File: src/rtl/in_rom_arbiter_if.sv
// Bus bundle between the two ROM requesters (gen_message_random = 0,
// hash_message = 1), the shared ROM and the arbiter.
//   gen_*/hash_*  : per-requester burst request, grant, valid and done
//   rd_data       : read data returned to whichever requester owns the bus
//   mem_*         : ROM read port (data arrives one cycle after mem_ren)
//   busy          : arbiter is not idle
// Modports: slave = arbiter side, master = requesters + ROM side.
interface in_rom_arbiter_if #(
    parameter int unsigned MEM_ADDR_WIDTH = 7,
    parameter int unsigned DATA_WIDTH     = 256
);
    logic                      gen_req;
    logic [MEM_ADDR_WIDTH-1:0] gen_addr;
    logic [MEM_ADDR_WIDTH-1:0] gen_len;
    logic                      hash_req;
    logic [MEM_ADDR_WIDTH-1:0] hash_addr;
    logic [MEM_ADDR_WIDTH-1:0] hash_len;
    logic                      gen_gnt;
    logic                      hash_gnt;
    logic                      gen_vld;
    logic                      hash_vld;
    logic                      gen_done;
    logic                      hash_done;
    logic [DATA_WIDTH-1:0]     rd_data;
    logic                      mem_ren;
    logic [MEM_ADDR_WIDTH-1:0] mem_raddr;
    logic [DATA_WIDTH-1:0]     mem_dout;
    logic                      busy;

    modport slave (
        input  gen_req, gen_addr, gen_len, hash_req, hash_addr, hash_len, mem_dout,
        output gen_gnt, hash_gnt, gen_vld, hash_vld, gen_done, hash_done, rd_data,
               mem_ren, mem_raddr, busy
    );

    modport master (
        output gen_req, gen_addr, gen_len, hash_req, hash_addr, hash_len, mem_dout,
        input  gen_gnt, hash_gnt, gen_vld, hash_vld, gen_done, hash_done, rd_data,
               mem_ren, mem_raddr, busy
    );
endinterface

File: src/rtl/in_rom_arbiter.sv
// Round-robin arbiter giving two requesters burst access to one ROM read port.
// A burst reads len+1 consecutive words (address wraps) with no bubbles; the
// owner sees gnt for the whole burst, vld one cycle after each read and a
// one-cycle done pulse together with the last data word.
// Ports:
//   clk  : clock, all state on rising edge
//   rstn : asynchronous active-low reset
//   bus  : in_rom_arbiter_if slave modport (requests, grants, ROM port)
module in_rom_arbiter #(
    parameter int unsigned MEM_ADDR_WIDTH = 7,
    parameter int unsigned DATA_WIDTH     = 256
) (
    input  logic               clk,
    input  logic               rstn,
    in_rom_arbiter_if.slave    bus
);

    typedef enum logic [1:0] {StIdle, StRead, StDrain} state_e;

    state_e                    state_q, state_d;
    logic [MEM_ADDR_WIDTH-1:0] addr_q, addr_d;
    logic [MEM_ADDR_WIDTH-1:0] cnt_q, cnt_d;
    logic                      owner_q, owner_d;  // 0 = gen, 1 = hash
    logic                      last_q, last_d;    // owner of last completed burst
    logic                      ren_q;             // mem_ren delayed: data valid
    logic                      win;
    logic                      ren;
    logic [DATA_WIDTH-1:0]     rd_data;

    always_ff @(posedge clk or negedge rstn) begin
        if (!rstn) begin
            state_q <= StIdle;
            addr_q  <= '0;
            cnt_q   <= '0;
            owner_q <= 1'b0;
            last_q  <= 1'b1;  // gen wins the first tie
            ren_q   <= 1'b0;
        end else begin
            state_q <= state_d;
            addr_q  <= addr_d;
            cnt_q   <= cnt_d;
            owner_q <= owner_d;
            last_q  <= last_d;
            ren_q   <= ren;
        end
    end

    always_comb begin
        state_d = state_q;
        addr_d  = addr_q;
        cnt_d   = cnt_q;
        owner_d = owner_q;
        last_d  = last_q;
        // On a tie the requester that did not own the last burst wins.
        win     = (bus.gen_req && bus.hash_req) ? ~last_q : bus.hash_req;
        unique case (state_q)
            StIdle: begin
                if (bus.gen_req || bus.hash_req) begin
                    owner_d = win;
                    addr_d  = win ? bus.hash_addr : bus.gen_addr;
                    cnt_d   = win ? bus.hash_len : bus.gen_len;
                    state_d = StRead;
                end
            end
            StRead: begin
                addr_d = addr_q + 1'b1;
                if (cnt_q == '0) begin
                    state_d = StDrain;
                end else begin
                    cnt_d = cnt_q - 1'b1;
                end
            end
            StDrain: begin
                last_d  = owner_q;
                state_d = StIdle;
            end
            default: state_d = StIdle;
        endcase
    end

    always_comb begin
        ren           = 1'b0;
        bus.mem_raddr = '0;
        bus.gen_gnt   = 1'b0;
        bus.hash_gnt  = 1'b0;
        bus.gen_done  = 1'b0;
        bus.hash_done = 1'b0;
        bus.busy      = (state_q != StIdle);
        unique case (state_q)
            StRead: begin
                ren           = 1'b1;
                bus.mem_raddr = addr_q;
                bus.gen_gnt   = ~owner_q;
                bus.hash_gnt  = owner_q;
            end
            StDrain: begin
                bus.gen_gnt   = ~owner_q;
                bus.hash_gnt  = owner_q;
                bus.gen_done  = ~owner_q;
                bus.hash_done = owner_q;
            end
            default: ;
        endcase
    end

    assign bus.mem_ren  = ren;
    assign bus.gen_vld  = ren_q & ~owner_q;
    assign bus.hash_vld = ren_q & owner_q;
    assign rd_data      = bus.mem_dout;
    assign bus.rd_data  = rd_data;

endmodule

File: src/flat_wrapper.sv
// flat-port wrapper written by rule: the top's interface ports become plain ports
module in_rom_arbiter_flat 
#(
    parameter int unsigned MEM_ADDR_WIDTH = 7,
    parameter int unsigned DATA_WIDTH     = 256
)
  (clk, rstn, bus_gen_req, bus_gen_addr, bus_gen_len, bus_hash_req, bus_hash_addr, bus_hash_len, bus_mem_dout, bus_gen_gnt, bus_hash_gnt, bus_gen_vld, bus_hash_vld, bus_gen_done, bus_hash_done, bus_rd_data, bus_mem_ren, bus_mem_raddr, bus_busy);
  in_rom_arbiter_if #(.MEM_ADDR_WIDTH(MEM_ADDR_WIDTH), .DATA_WIDTH(DATA_WIDTH)) bus_i ();
  input  logic clk;
  input  logic rstn;
  input wire logic [$bits(bus_i.gen_req)-1:0] bus_gen_req;
  input wire logic [$bits(bus_i.gen_addr)-1:0] bus_gen_addr;
  input wire logic [$bits(bus_i.gen_len)-1:0] bus_gen_len;
  input wire logic [$bits(bus_i.hash_req)-1:0] bus_hash_req;
  input wire logic [$bits(bus_i.hash_addr)-1:0] bus_hash_addr;
  input wire logic [$bits(bus_i.hash_len)-1:0] bus_hash_len;
  input wire logic [$bits(bus_i.mem_dout)-1:0] bus_mem_dout;
  output wire logic [$bits(bus_i.gen_gnt)-1:0] bus_gen_gnt;
  output wire logic [$bits(bus_i.hash_gnt)-1:0] bus_hash_gnt;
  output wire logic [$bits(bus_i.gen_vld)-1:0] bus_gen_vld;
  output wire logic [$bits(bus_i.hash_vld)-1:0] bus_hash_vld;
  output wire logic [$bits(bus_i.gen_done)-1:0] bus_gen_done;
  output wire logic [$bits(bus_i.hash_done)-1:0] bus_hash_done;
  output wire logic [$bits(bus_i.rd_data)-1:0] bus_rd_data;
  output wire logic [$bits(bus_i.mem_ren)-1:0] bus_mem_ren;
  output wire logic [$bits(bus_i.mem_raddr)-1:0] bus_mem_raddr;
  output wire logic [$bits(bus_i.busy)-1:0] bus_busy;
  assign bus_i.gen_req = bus_gen_req;
  assign bus_i.gen_addr = bus_gen_addr;
  assign bus_i.gen_len = bus_gen_len;
  assign bus_i.hash_req = bus_hash_req;
  assign bus_i.hash_addr = bus_hash_addr;
  assign bus_i.hash_len = bus_hash_len;
  assign bus_i.mem_dout = bus_mem_dout;
  assign bus_gen_gnt = bus_i.gen_gnt;
  assign bus_hash_gnt = bus_i.hash_gnt;
  assign bus_gen_vld = bus_i.gen_vld;
  assign bus_hash_vld = bus_i.hash_vld;
  assign bus_gen_done = bus_i.gen_done;
  assign bus_hash_done = bus_i.hash_done;
  assign bus_rd_data = bus_i.rd_data;
  assign bus_mem_ren = bus_i.mem_ren;
  assign bus_mem_raddr = bus_i.mem_raddr;
  assign bus_busy = bus_i.busy;
  in_rom_arbiter #(.MEM_ADDR_WIDTH(MEM_ADDR_WIDTH), .DATA_WIDTH(DATA_WIDTH)) u_core (.clk(clk), .rstn(rstn), .bus(bus_i));
endmodule
File: config.mk
export PLATFORM = ihp-sg13g2
export DESIGN_NAME = in_rom_arbiter_flat
export DESIGN_NICKNAME = d
export VERILOG_FILES = /design/src/rtl/in_rom_arbiter_if.sv /design/src/rtl/in_rom_arbiter.sv /design/src/flat_wrapper.sv
export SDC_FILE = /design/constraint.sdc
export NUM_CORES = 1
export LEC_CHECK = 0
export BUFFER_PORTS_ARGS = -buffer_cell sg13g2_buf_2
export CAP_MARGIN = 20
export CORE_AREA = 18 18 176 179
export CTS_BUF_LIST = sg13g2_buf_8 sg13g2_buf_16
export CTS_CLUSTER_DIAMETER = 100
export CTS_CLUSTER_SIZE = 5
export DETAILED_ROUTE_END_ITERATION = 10
export DIE_AREA = 0 0 194 197
export PLACE_DENSITY = 0.55
export SYNTH_ARGS = -nofsm -noshare
export SYNTH_HDL_FRONTEND = slang
export SYNTH_SLANG_ARGS = --single-unit
File: constraint.sdc
create_clock -name clk -period 1.1 [get_ports clk]
set_input_delay 0.055 -clock clk [delete_from_list [all_inputs] [get_ports clk]]
set_output_delay 0.055 -clock clk [all_outputs]
set_load 0.01 [all_outputs]
[Word level (Yosys, flattened, before mapping)]
Cells that the tools add are included.
Word-level totals
  word-level logic and storage cells: 45
  flip-flop bits (word level): 19
  output and inout bits: 271
  bits of input ports: 288
Operators by class
  $add $sub $neg: 2
  equal/unequal tests: 5
  reductions and logical operators: 11
  mux-type cells: 17
  bitwise gates (word level): 4
Operators with widths (number)
  two-way mux 7 bit: 6
  one-hot mux 7 bit (2 select lines): 2
  adder 7 x 1 -> 7 bit, second input constant: 1
  logical NOT 7 bit: 1
  subtractor 7 x 1 -> 7 bit, second input constant: 1
  two-way mux 1 bit: 6
  AND reduction 2 bit: 3
  two-way mux 2 bit: 2
  != test 2 x 1 -> 1 bit, second input constant: 2
  one-hot mux 2 bit (2 select lines): 1
  nonzero test 2 bit: 2
  AND reduction 3 bit: 1
  bitwise AND 1 bit: 2
  == test 2 x 1 -> 1 bit, second input constant: 1
  == test 2 bit, second input constant: 1
  logical NOT 2 bit: 1
  != test 2 bit, second input constant: 1
  inverter 1 bit: 2
  OR reduction 2 bit: 1
  logical AND 1 bit: 1
  logical OR 1 bit: 1

[Longest topological paths before layout]
Gate-level depths: netlist of the first run.
  word-level depth: 5
  gate-level depth with buffers: 7

[Least setup slack after synthesis of the first run]
OpenSTA, ideal clock, no wires.
  path type: register to register
  start: register u_core.last_q
  end: register u_core.cnt_q[3]
  cell stages (with the launch flop): 8
  required time: 0.977 ns
  path slack: 0.191 ns
  path buffers: 2
  arrival: 0.787 ns
  clock period less this slack: 0.909 ns
  library setup time: 0.123 ns
  cells stage by stage: dfrbpq_1 -> nand2b_1 -> and2_1 -> buf_4 -> buf_8 -> mux2_1 -> a22oi_1 -> o21ai_1
On the way
  word-level cells in the longest chain between the ends: 5
Ends and longest elaborated chain
  from (decl): RTL line in_rom_arbiter.sv:24  | logic last_q, last_d;
  from (signal assigned): RTL line in_rom_arbiter.sv:43  | last_q <= last_d;
  inverter 1 bit: RTL line in_rom_arbiter.sv:55  | win = (bus.gen_req && bus.hash_req) ? ~last_q : bus.hash_req;
  two-way mux 1 bit: RTL line in_rom_arbiter.sv:55
  two-way mux 7 bit: RTL line in_rom_arbiter.sv:61  | cnt_d = win ? bus.hash_len : bus.gen_len;
  two-way mux 7 bit: RTL line in_rom_arbiter.sv:58  | if (bus.gen_req || bus.hash_req) begin
  one-hot mux 7 bit (2 select lines): RTL line in_rom_arbiter.sv:56  | unique case (state_q)
  to (signal assigned): RTL line in_rom_arbiter.sv:41  | cnt_q <= cnt_d;
  to (decl): RTL line in_rom_arbiter.sv:22  | logic [MEM_ADDR_WIDTH-1:0] cnt_q, cnt_d;
Every way passes these cells. The select of a mux whose other input is x is not followed.
A chain may end at the register's enable or synchronous reset.

[Final worst setup path of the first run]
  start: register u_core.state_q[1]
  end: output bus_gen_gnt
On the way
  word-level cells in the longest chain between the ends: 3
  elaborated cells on any way between the ends: 4
  those cells by class: 2 x eq/ne; 1 x mux; 1 x reduce/logical
Ends and longest elaborated chain
  from (decl): RTL line in_rom_arbiter.sv:20  | state_e state_q, state_d;
  from (signal assigned): RTL line in_rom_arbiter.sv:32  | state_q <= StIdle;
  from (signal assigned): RTL line in_rom_arbiter.sv:39  | state_q <= state_d;
  == test 2 bit / == test 2 x 1 -> 1 bit (equally long branches): RTL line in_rom_arbiter.sv:89  | unique case (state_q)
  OR reduction 2 bit (no source line) (*)
  two-way mux 1 bit (*)
  to (decl): RTL line flat_wrapper.sv:18  | output wire logic [$bits(bus_i.gen_gnt)-1:0] bus_gen_gnt;
Every way passes the cells marked *; elsewhere a longest branch is shown, timed or not.

==> flow_summary.toml, run 1 <==
[final_layout]
n_antenna_cell = 0
final_layout_size_suffix_gt1_share_pct = 30.8
layout_common_cells = "buf_2 (50), dfrbpq_1 (19), nor2_1 (18), o21ai_1 (18), a21oi_1 (13)"
fillerInstances = 1910
area_growth_syn_to_layout_pct = -30.3
final_common_cell = "buf_2"
instances_no_fill = 208
final_area_mm2 = 0.00286
final_nets = 497

[placed_design]
placement.setup.worst_slack_ns = 0.0856
io_buffer_count = 46
dpl.cell_count = 202
dpl.hpwl_um = 9100
gp_congestion = 0.454
post_dp_cell_area_mm2 = 0.00273

[die]
die_w_um = 194
placement_rows = 42
num_io_pins = 559
dieArea_mm2 = 0.0382
fp.coreArea_mm2 = 0.0250
tapcell.inserted = 0
die_height_um = 197
initial_utilization_pct = 16.4

[synth]
ys_ff_latch = 19
netlist_area_mm2 = 0.00410
postSynth.topFlopCell = "dfrbpq_1"
yosysTopAreaCellShare_pct = 45.5
mappedNetlistNets = 691
synthDominantAreaCellType = "buf_1"
ys_types = 28
ys.warnings.count = 1
syn_inst = 403
postSynthAreaPerCell_um2 = 10.2
post_synth_main_area_contributors = "buf_1 (46%), dfrbpq_1 (23%), mux2_1 (5.3%)"
yosysSeqAreaShare_pct = 22.7

[pwr]
max-vdd-ir-drop_v = 0.00822
power_per_cell_area_mw_per_mm2 = 1170
fin_total_pwr_uw = 3340
static_leakage_uw = 1.39

[critical_path]
critPathRequiredTime_ns = 1.04
timing_worst_setup_path_type = "reg -> out"
worst_path_arrival_time_ns = 0.95
cp-end-kind = "output pin"
critical_path.max_fanout = 7
critical_path.startpoint_type = "register"

[timing]
final.setup.worst_slack_ns = 0.0989
tightest_slew_ns = 0.245
relSlewSlack_pct = 90.2
final_max_slew_viol_count = 0
fanout_violations = 0
grt_setup_unrepaired = "false"
fmax_mhz = 999
setup-violations-final = 0
min_period_over_period_pct = 91.0
timing.final.hold_violations = 0
skew_ns = 0.00241
fin_crit_period_ns = 1.00
finalSetupTns_ns = 0

[cts]
clkSlewWorstSetupHoldPaths_ns = 0.02
htree_levels = 2
tritoncts = "built"
clock_sink_count = 19
cts_inserted_buffers = 5
source_to_sink_clock_delay_at_the_later_pin_of_the_worst_skew_pair_ns = 0.14
clk_root_buffer_cell = "buf_8"
clock_path_buffers = 2
post_cts_hold_buffer_count = 0

[global_routing]
gr-usage-all-layers_pct = 3.65
wire_length_of_the_first_global_routing_pass_um = 14700
overflow_left_after_global_routing = 0
grt_max_degree = 9
first_global_vias = 1678
antenna_violations_before_repair = 0

[status]
run_status = "complete, no violations"

[detailed_routing]
drt-pass1-iter-count = 4
detailedRoute.firstIterationViolations = 90
drc_errors = 0
route.detailed.wl_per_inst_um = 51.8
routed_wl_um = 10800
vias_per_cell = 7.50
routed-via-count = 1561
final_antenna_net_count = 0

[worst_hold_path]
hp-class = "in -> out"

[flow_run]
maxCapViolCount = 0
## worst paths after layout
check / cells after the start / to / start / slack (ns)
worst min register to register: 2 / u_core.last_q$_DFFE_PN1P_ / u_core.last_q$_DFFE_PN1P_ / 0.28
max in group asynchronous: 2 / u_core.addr_q[6]$_DFFE_PN0P_ / rstn / 0.69
min in group asynchronous: 1 / u_core.cnt_q[2]$_DFFE_PN0P_ / rstn / 0.16
worst max register to register: 5 / u_core.cnt_q[1]$_DFFE_PN0P_ / u_core.cnt_q[1]$_DFFE_PN0P_ / 0.11
worst min-delay path: 0 / bus_rd_data[115] / bus_mem_dout[115] / 0.11
worst max-delay path: 5 / bus_gen_gnt / u_core.state_q[1]$_DFFE_PN0P_ / 0.1
## registers in the layout (all words and copies together) (netlist names)
signal          cells
u_core.owner_q      1
u_core.cnt_q        7
u_core.ren_q        1
u_core.addr_q       7
u_core.state_q      2
u_core.last_q       1
## per-stage QoR
stage          hold WS, ns  utilization (%)
6_report             0.110             11.4
3_3_place_gp         0.110             10.9
5_1_grt              0.110             11.4
3_5_place_dp         0.110             10.9
2_1_floorplan        0.152                -
4_1_cts              0.110             11.4
## synth_stat cells, drive strengths merged (3+ instances only)
| cell | instances |
|---|---|
| nand2 | 7 |
| nand3b | 4 |
| nand2b | 6 |
| and2 | 9 |
| inv | 7 |
| o21ai | 18 |
| a21o | 3 |
| a21oi | 14 |
| nor2 | 18 |
| or2 | 4 |
| dfrbpq | 19 |
| buf | 262 |
| nand3 | 7 |
| a221oi | 3 |
| nor2b | 3 |
| mux2 | 12 |
## what timing repair did
action	in CTS	in global routing
hold endpoints to repair	0	0
setup endpoints to repair	1	5
pin swaps	0	1
gates cloned	0	0
resized for setup	1	2
setup buffers	0	0
## final cells by class
cell class | count | area [um^2] | share of cell area [%]
clock inverters | 1 | 5.44 | 0.190
multi-input cells | 115 | 1190 | 41.7
repair buffers | 61 | 573 | 20.1
inverters | 7 | 39.9 | 1.40
clock buffers | 5 | 118 | 4.13
flip-flops and latches | 19 | 931 | 32.6
## power by group
| group | total, uW | internal [uW] | switching [uW] |
|---|---|---|---|
| combinational | 1290 | 621 | 667 |
| sequential | 1540 | 1360 | 184 |
| clock | 517 | 337 | 178 |
| total | 3340 | 2310 | 1030 |
## kinds of logic after synthesis
logic type | synth area share [%]
DFF | 22.7
buffers and inverters | 48.3
xor gates and xnor gates | 0.354
AOI/OAI and AO/OA | 9.47
and+or+nand+nor | 13.9
muxes | 5.31
## critical path: stages (launching register included)
cell,delay (ns)
dfrbpq_1,0.22
nand2b_2,0.12
buf_1,0.15
buf_2,0.15
a21oi_1,0.07
buf_2,0.09
## routing by layer
| layer | global-route usage, % | wire length [um] | part of all wire (%) |
|---|---|---|---|
| Metal5 | 0 | 0 | 0 |
| Metal4 | 1.30 | 725 | 6.7 |
| Metal3 | 6.54 | 5220 | 48 |
| Metal2 | 6.90 | 4830 | 45 |
Power figures use the tool's default switching activity.
==> run 2: changes to the inputs <==
CORE_AREA = 18 18 175 178   (was 18 18 176 179)
DIE_AREA = 0 0 193 196   (was 0 0 194 197)
GPL_TIMING_DRIVEN = 0   (was default)
clock period = 1.24 ns   (was 1.1 ns; I/O delays follow)
==> flow_summary.toml, run 2 (synthesis gave the netlist of run 1 again) <==
[cts]
clk_root_buffer_cell = "buf_8"
cts_inserted_buffers = 5
post_cts_hold_buffer_count = 0
tritoncts = "built"
clock_path_buffers = 2
source_to_sink_clock_delay_at_the_later_pin_of_the_worst_skew_pair_ns = 0.14
clock_sink_count = 19
htree_levels = 2
clkSlewWorstSetupHoldPaths_ns = 0.03

[flow_run]
maxCapViolCount = 0

[timing]
min_period_over_period_pct = 92.7
relSlewSlack_pct = 88.9
skew_ns = 0.00106
tightest_slew_ns = 0.277
finalSetupTns_ns = 0
fanout_violations = 0
finalHoldWorstSlack_ns = 0.144
fmax_mhz = 870
final_max_slew_viol_count = 0
setup-violations-final = 0
timing.final.hold_violations = 0
grt_setup_unrepaired = "false"
fin_crit_period_ns = 1.15

[detailed_routing]
routed-via-count = 3232
routed_wl_um = 23900
drc_errors = 0
detailedRoute.firstIterationViolations = 154
drt-pass1-iter-count = 4
route.detailed.wl_per_inst_um = 33.1
vias_per_cell = 4.48
route.layer.metal2.wl_um = 12100
detailroute.wirelength.metal4_um = 296
final_antenna_net_count = 0
route.metal3.wl_um = 11500

[placed_design]
io_buffer_count = 302
gp_congestion = 0.708
dpl.hpwl_um = 22300

[final_layout]
area_growth_syn_to_layout_pct = 73.4
final_nets = 1010
final_common_cell = "buf_2"
final_layout_size_suffix_gt1_share_pct = 44.8
layout_common_cells = "buf_2 (303), buf_1 (263), nor2_1 (18), o21ai_1 (18), dfrbpq_1 (17)"
largest_registers = "u_core.addr_q: 7 flops, u_core.cnt_q: 7 flops, u_core.state_q: 2 flops"
n_antenna_cell = 0
fin_util_pct = 28.6

[die]
die_w_um = 193
num_io_pins = 559
fp.coreArea_mm2 = 0.0248
dieArea_mm2 = 0.0378
placement_rows = 42
die_height_um = 196
initial_utilization_pct = 16.5
tapcell.inserted = 0

[critical_path]
slowest_delay_ns = 0.20
critPathBufInv = 6
worst_path_arrival_time_ns = 1.09
critical_path.top_delay_family = "buffers and inverters"
cp_cell_sequence = "nand2b_2, inv_1, buf_4, buf_4, buf_8, buf_8, and2_2, buf_8"
critPathRequiredTime_ns = 1.18
worst_path_max_delay_cell = "dfrbpq_2"
timing_worst_setup_path_type = "reg -> out"
cp-end-kind = "output pin"
critical_path.max_fanout = 8
crit_path_frequent_cell = "buf_8"
critical_path.startpoint_type = "register"

[worst_hold_path]
hp-class = "in -> reg"

[global_routing]
gr-usage-all-layers_pct = 7.76
first_global_vias = 3564
antenna_violations_before_repair = 0
overflow_left_after_global_routing = 0
wire_length_of_the_first_global_routing_pass_um = 31600
grt_max_degree = 9

[pwr]
power_per_cell_area_mw_per_mm2 = 514
static_leakage_uw = 1.16
max-vdd-ir-drop_v = 0.00767

[status]
run_status = "complete, no violations"
[run 2: cell types whose count changed in the layout (fill, tap and decap cells not counted), sizes merged]
cell / previous run / this run
buf: 66 / 579
[run 2: worst reg2reg max path, stage delays in order, from the launching register on]
cell	delay, ns
dfrbpq_1	0.18
nand2b_1	0.09
and2_1	0.11
buf_8	0.09
buf_8	0.08
buf_4	0.12
mux2_1	0.19
o21ai_1	0.09
a21oi_1	0.05
[run 2: worst paths after layout]
check	startpoint	to	slack (ns)	cells past startpoint
max reg2reg	u_core.last_q$_DFFE_PN1P_	u_core.addr_q[1]$_DFFE_PN0P_	0.12	8
min in group asynchronous	rstn	u_core.state_q[0]$_DFFE_PN0P_	0.26	2
min reg2reg	u_core.last_q$_DFFE_PN1P_	u_core.last_q$_DFFE_PN1P_	0.29	2
max	u_core.state_q[1]$_DFFE_PN0P_	bus_mem_raddr[3]	0.09	8
min	bus_gen_len[5]	u_core.cnt_q[5]$_DFFE_PN0P_	0.14	3
max in group asynchronous	rstn	u_core.cnt_q[2]$_DFFE_PN0P_	0.56	3
[run 2: stage by stage]
stage	cell area, um^2	power [uW]	std cells	setup slack, ns
global placement	6840	3090	705	0.177
finish	7110	3650	721	0.0901
floorplan	4100	2310	403	0.331
CTS	7070	3660	721	0.000467
detailed placement	6900	3120	714	-0.147
global route	7110	3920	721	0.00609
[run 2: metal layers]
layer   part of all wire, %  GRT usage (%)  up-vias
Metal4                  1.2              0        2
Metal2                   51           17.7     1507
Metal1                    -              -     1679
Metal5                0.029              0        -
Metal3                   48           13.7       44
[run 2: area by class of cell]
cell class	instances	area (um^2)
fillers	1708	17700
repair buffers	312	2860
plain buffers	262	1960
multi-input cells	115	1190
flip-flops and latches	19	934
clock buffers	5	118
inverters	7	38.1
clock inverters	1	5.44
[run 2: timing repair]
item / in CTS / in global routing
setup buffers: 1 / 0
pin swaps: 0 / 0
resized for setup: 9 / 5
setup endpoints to repair: 14 / 9
[run 2: report_power, final]
group	internal, uW	total, uW	switching [uW]
registers	1200	1360	159
logic	935	1820	888
clock network	299	465	165
total	2440	3650	1210
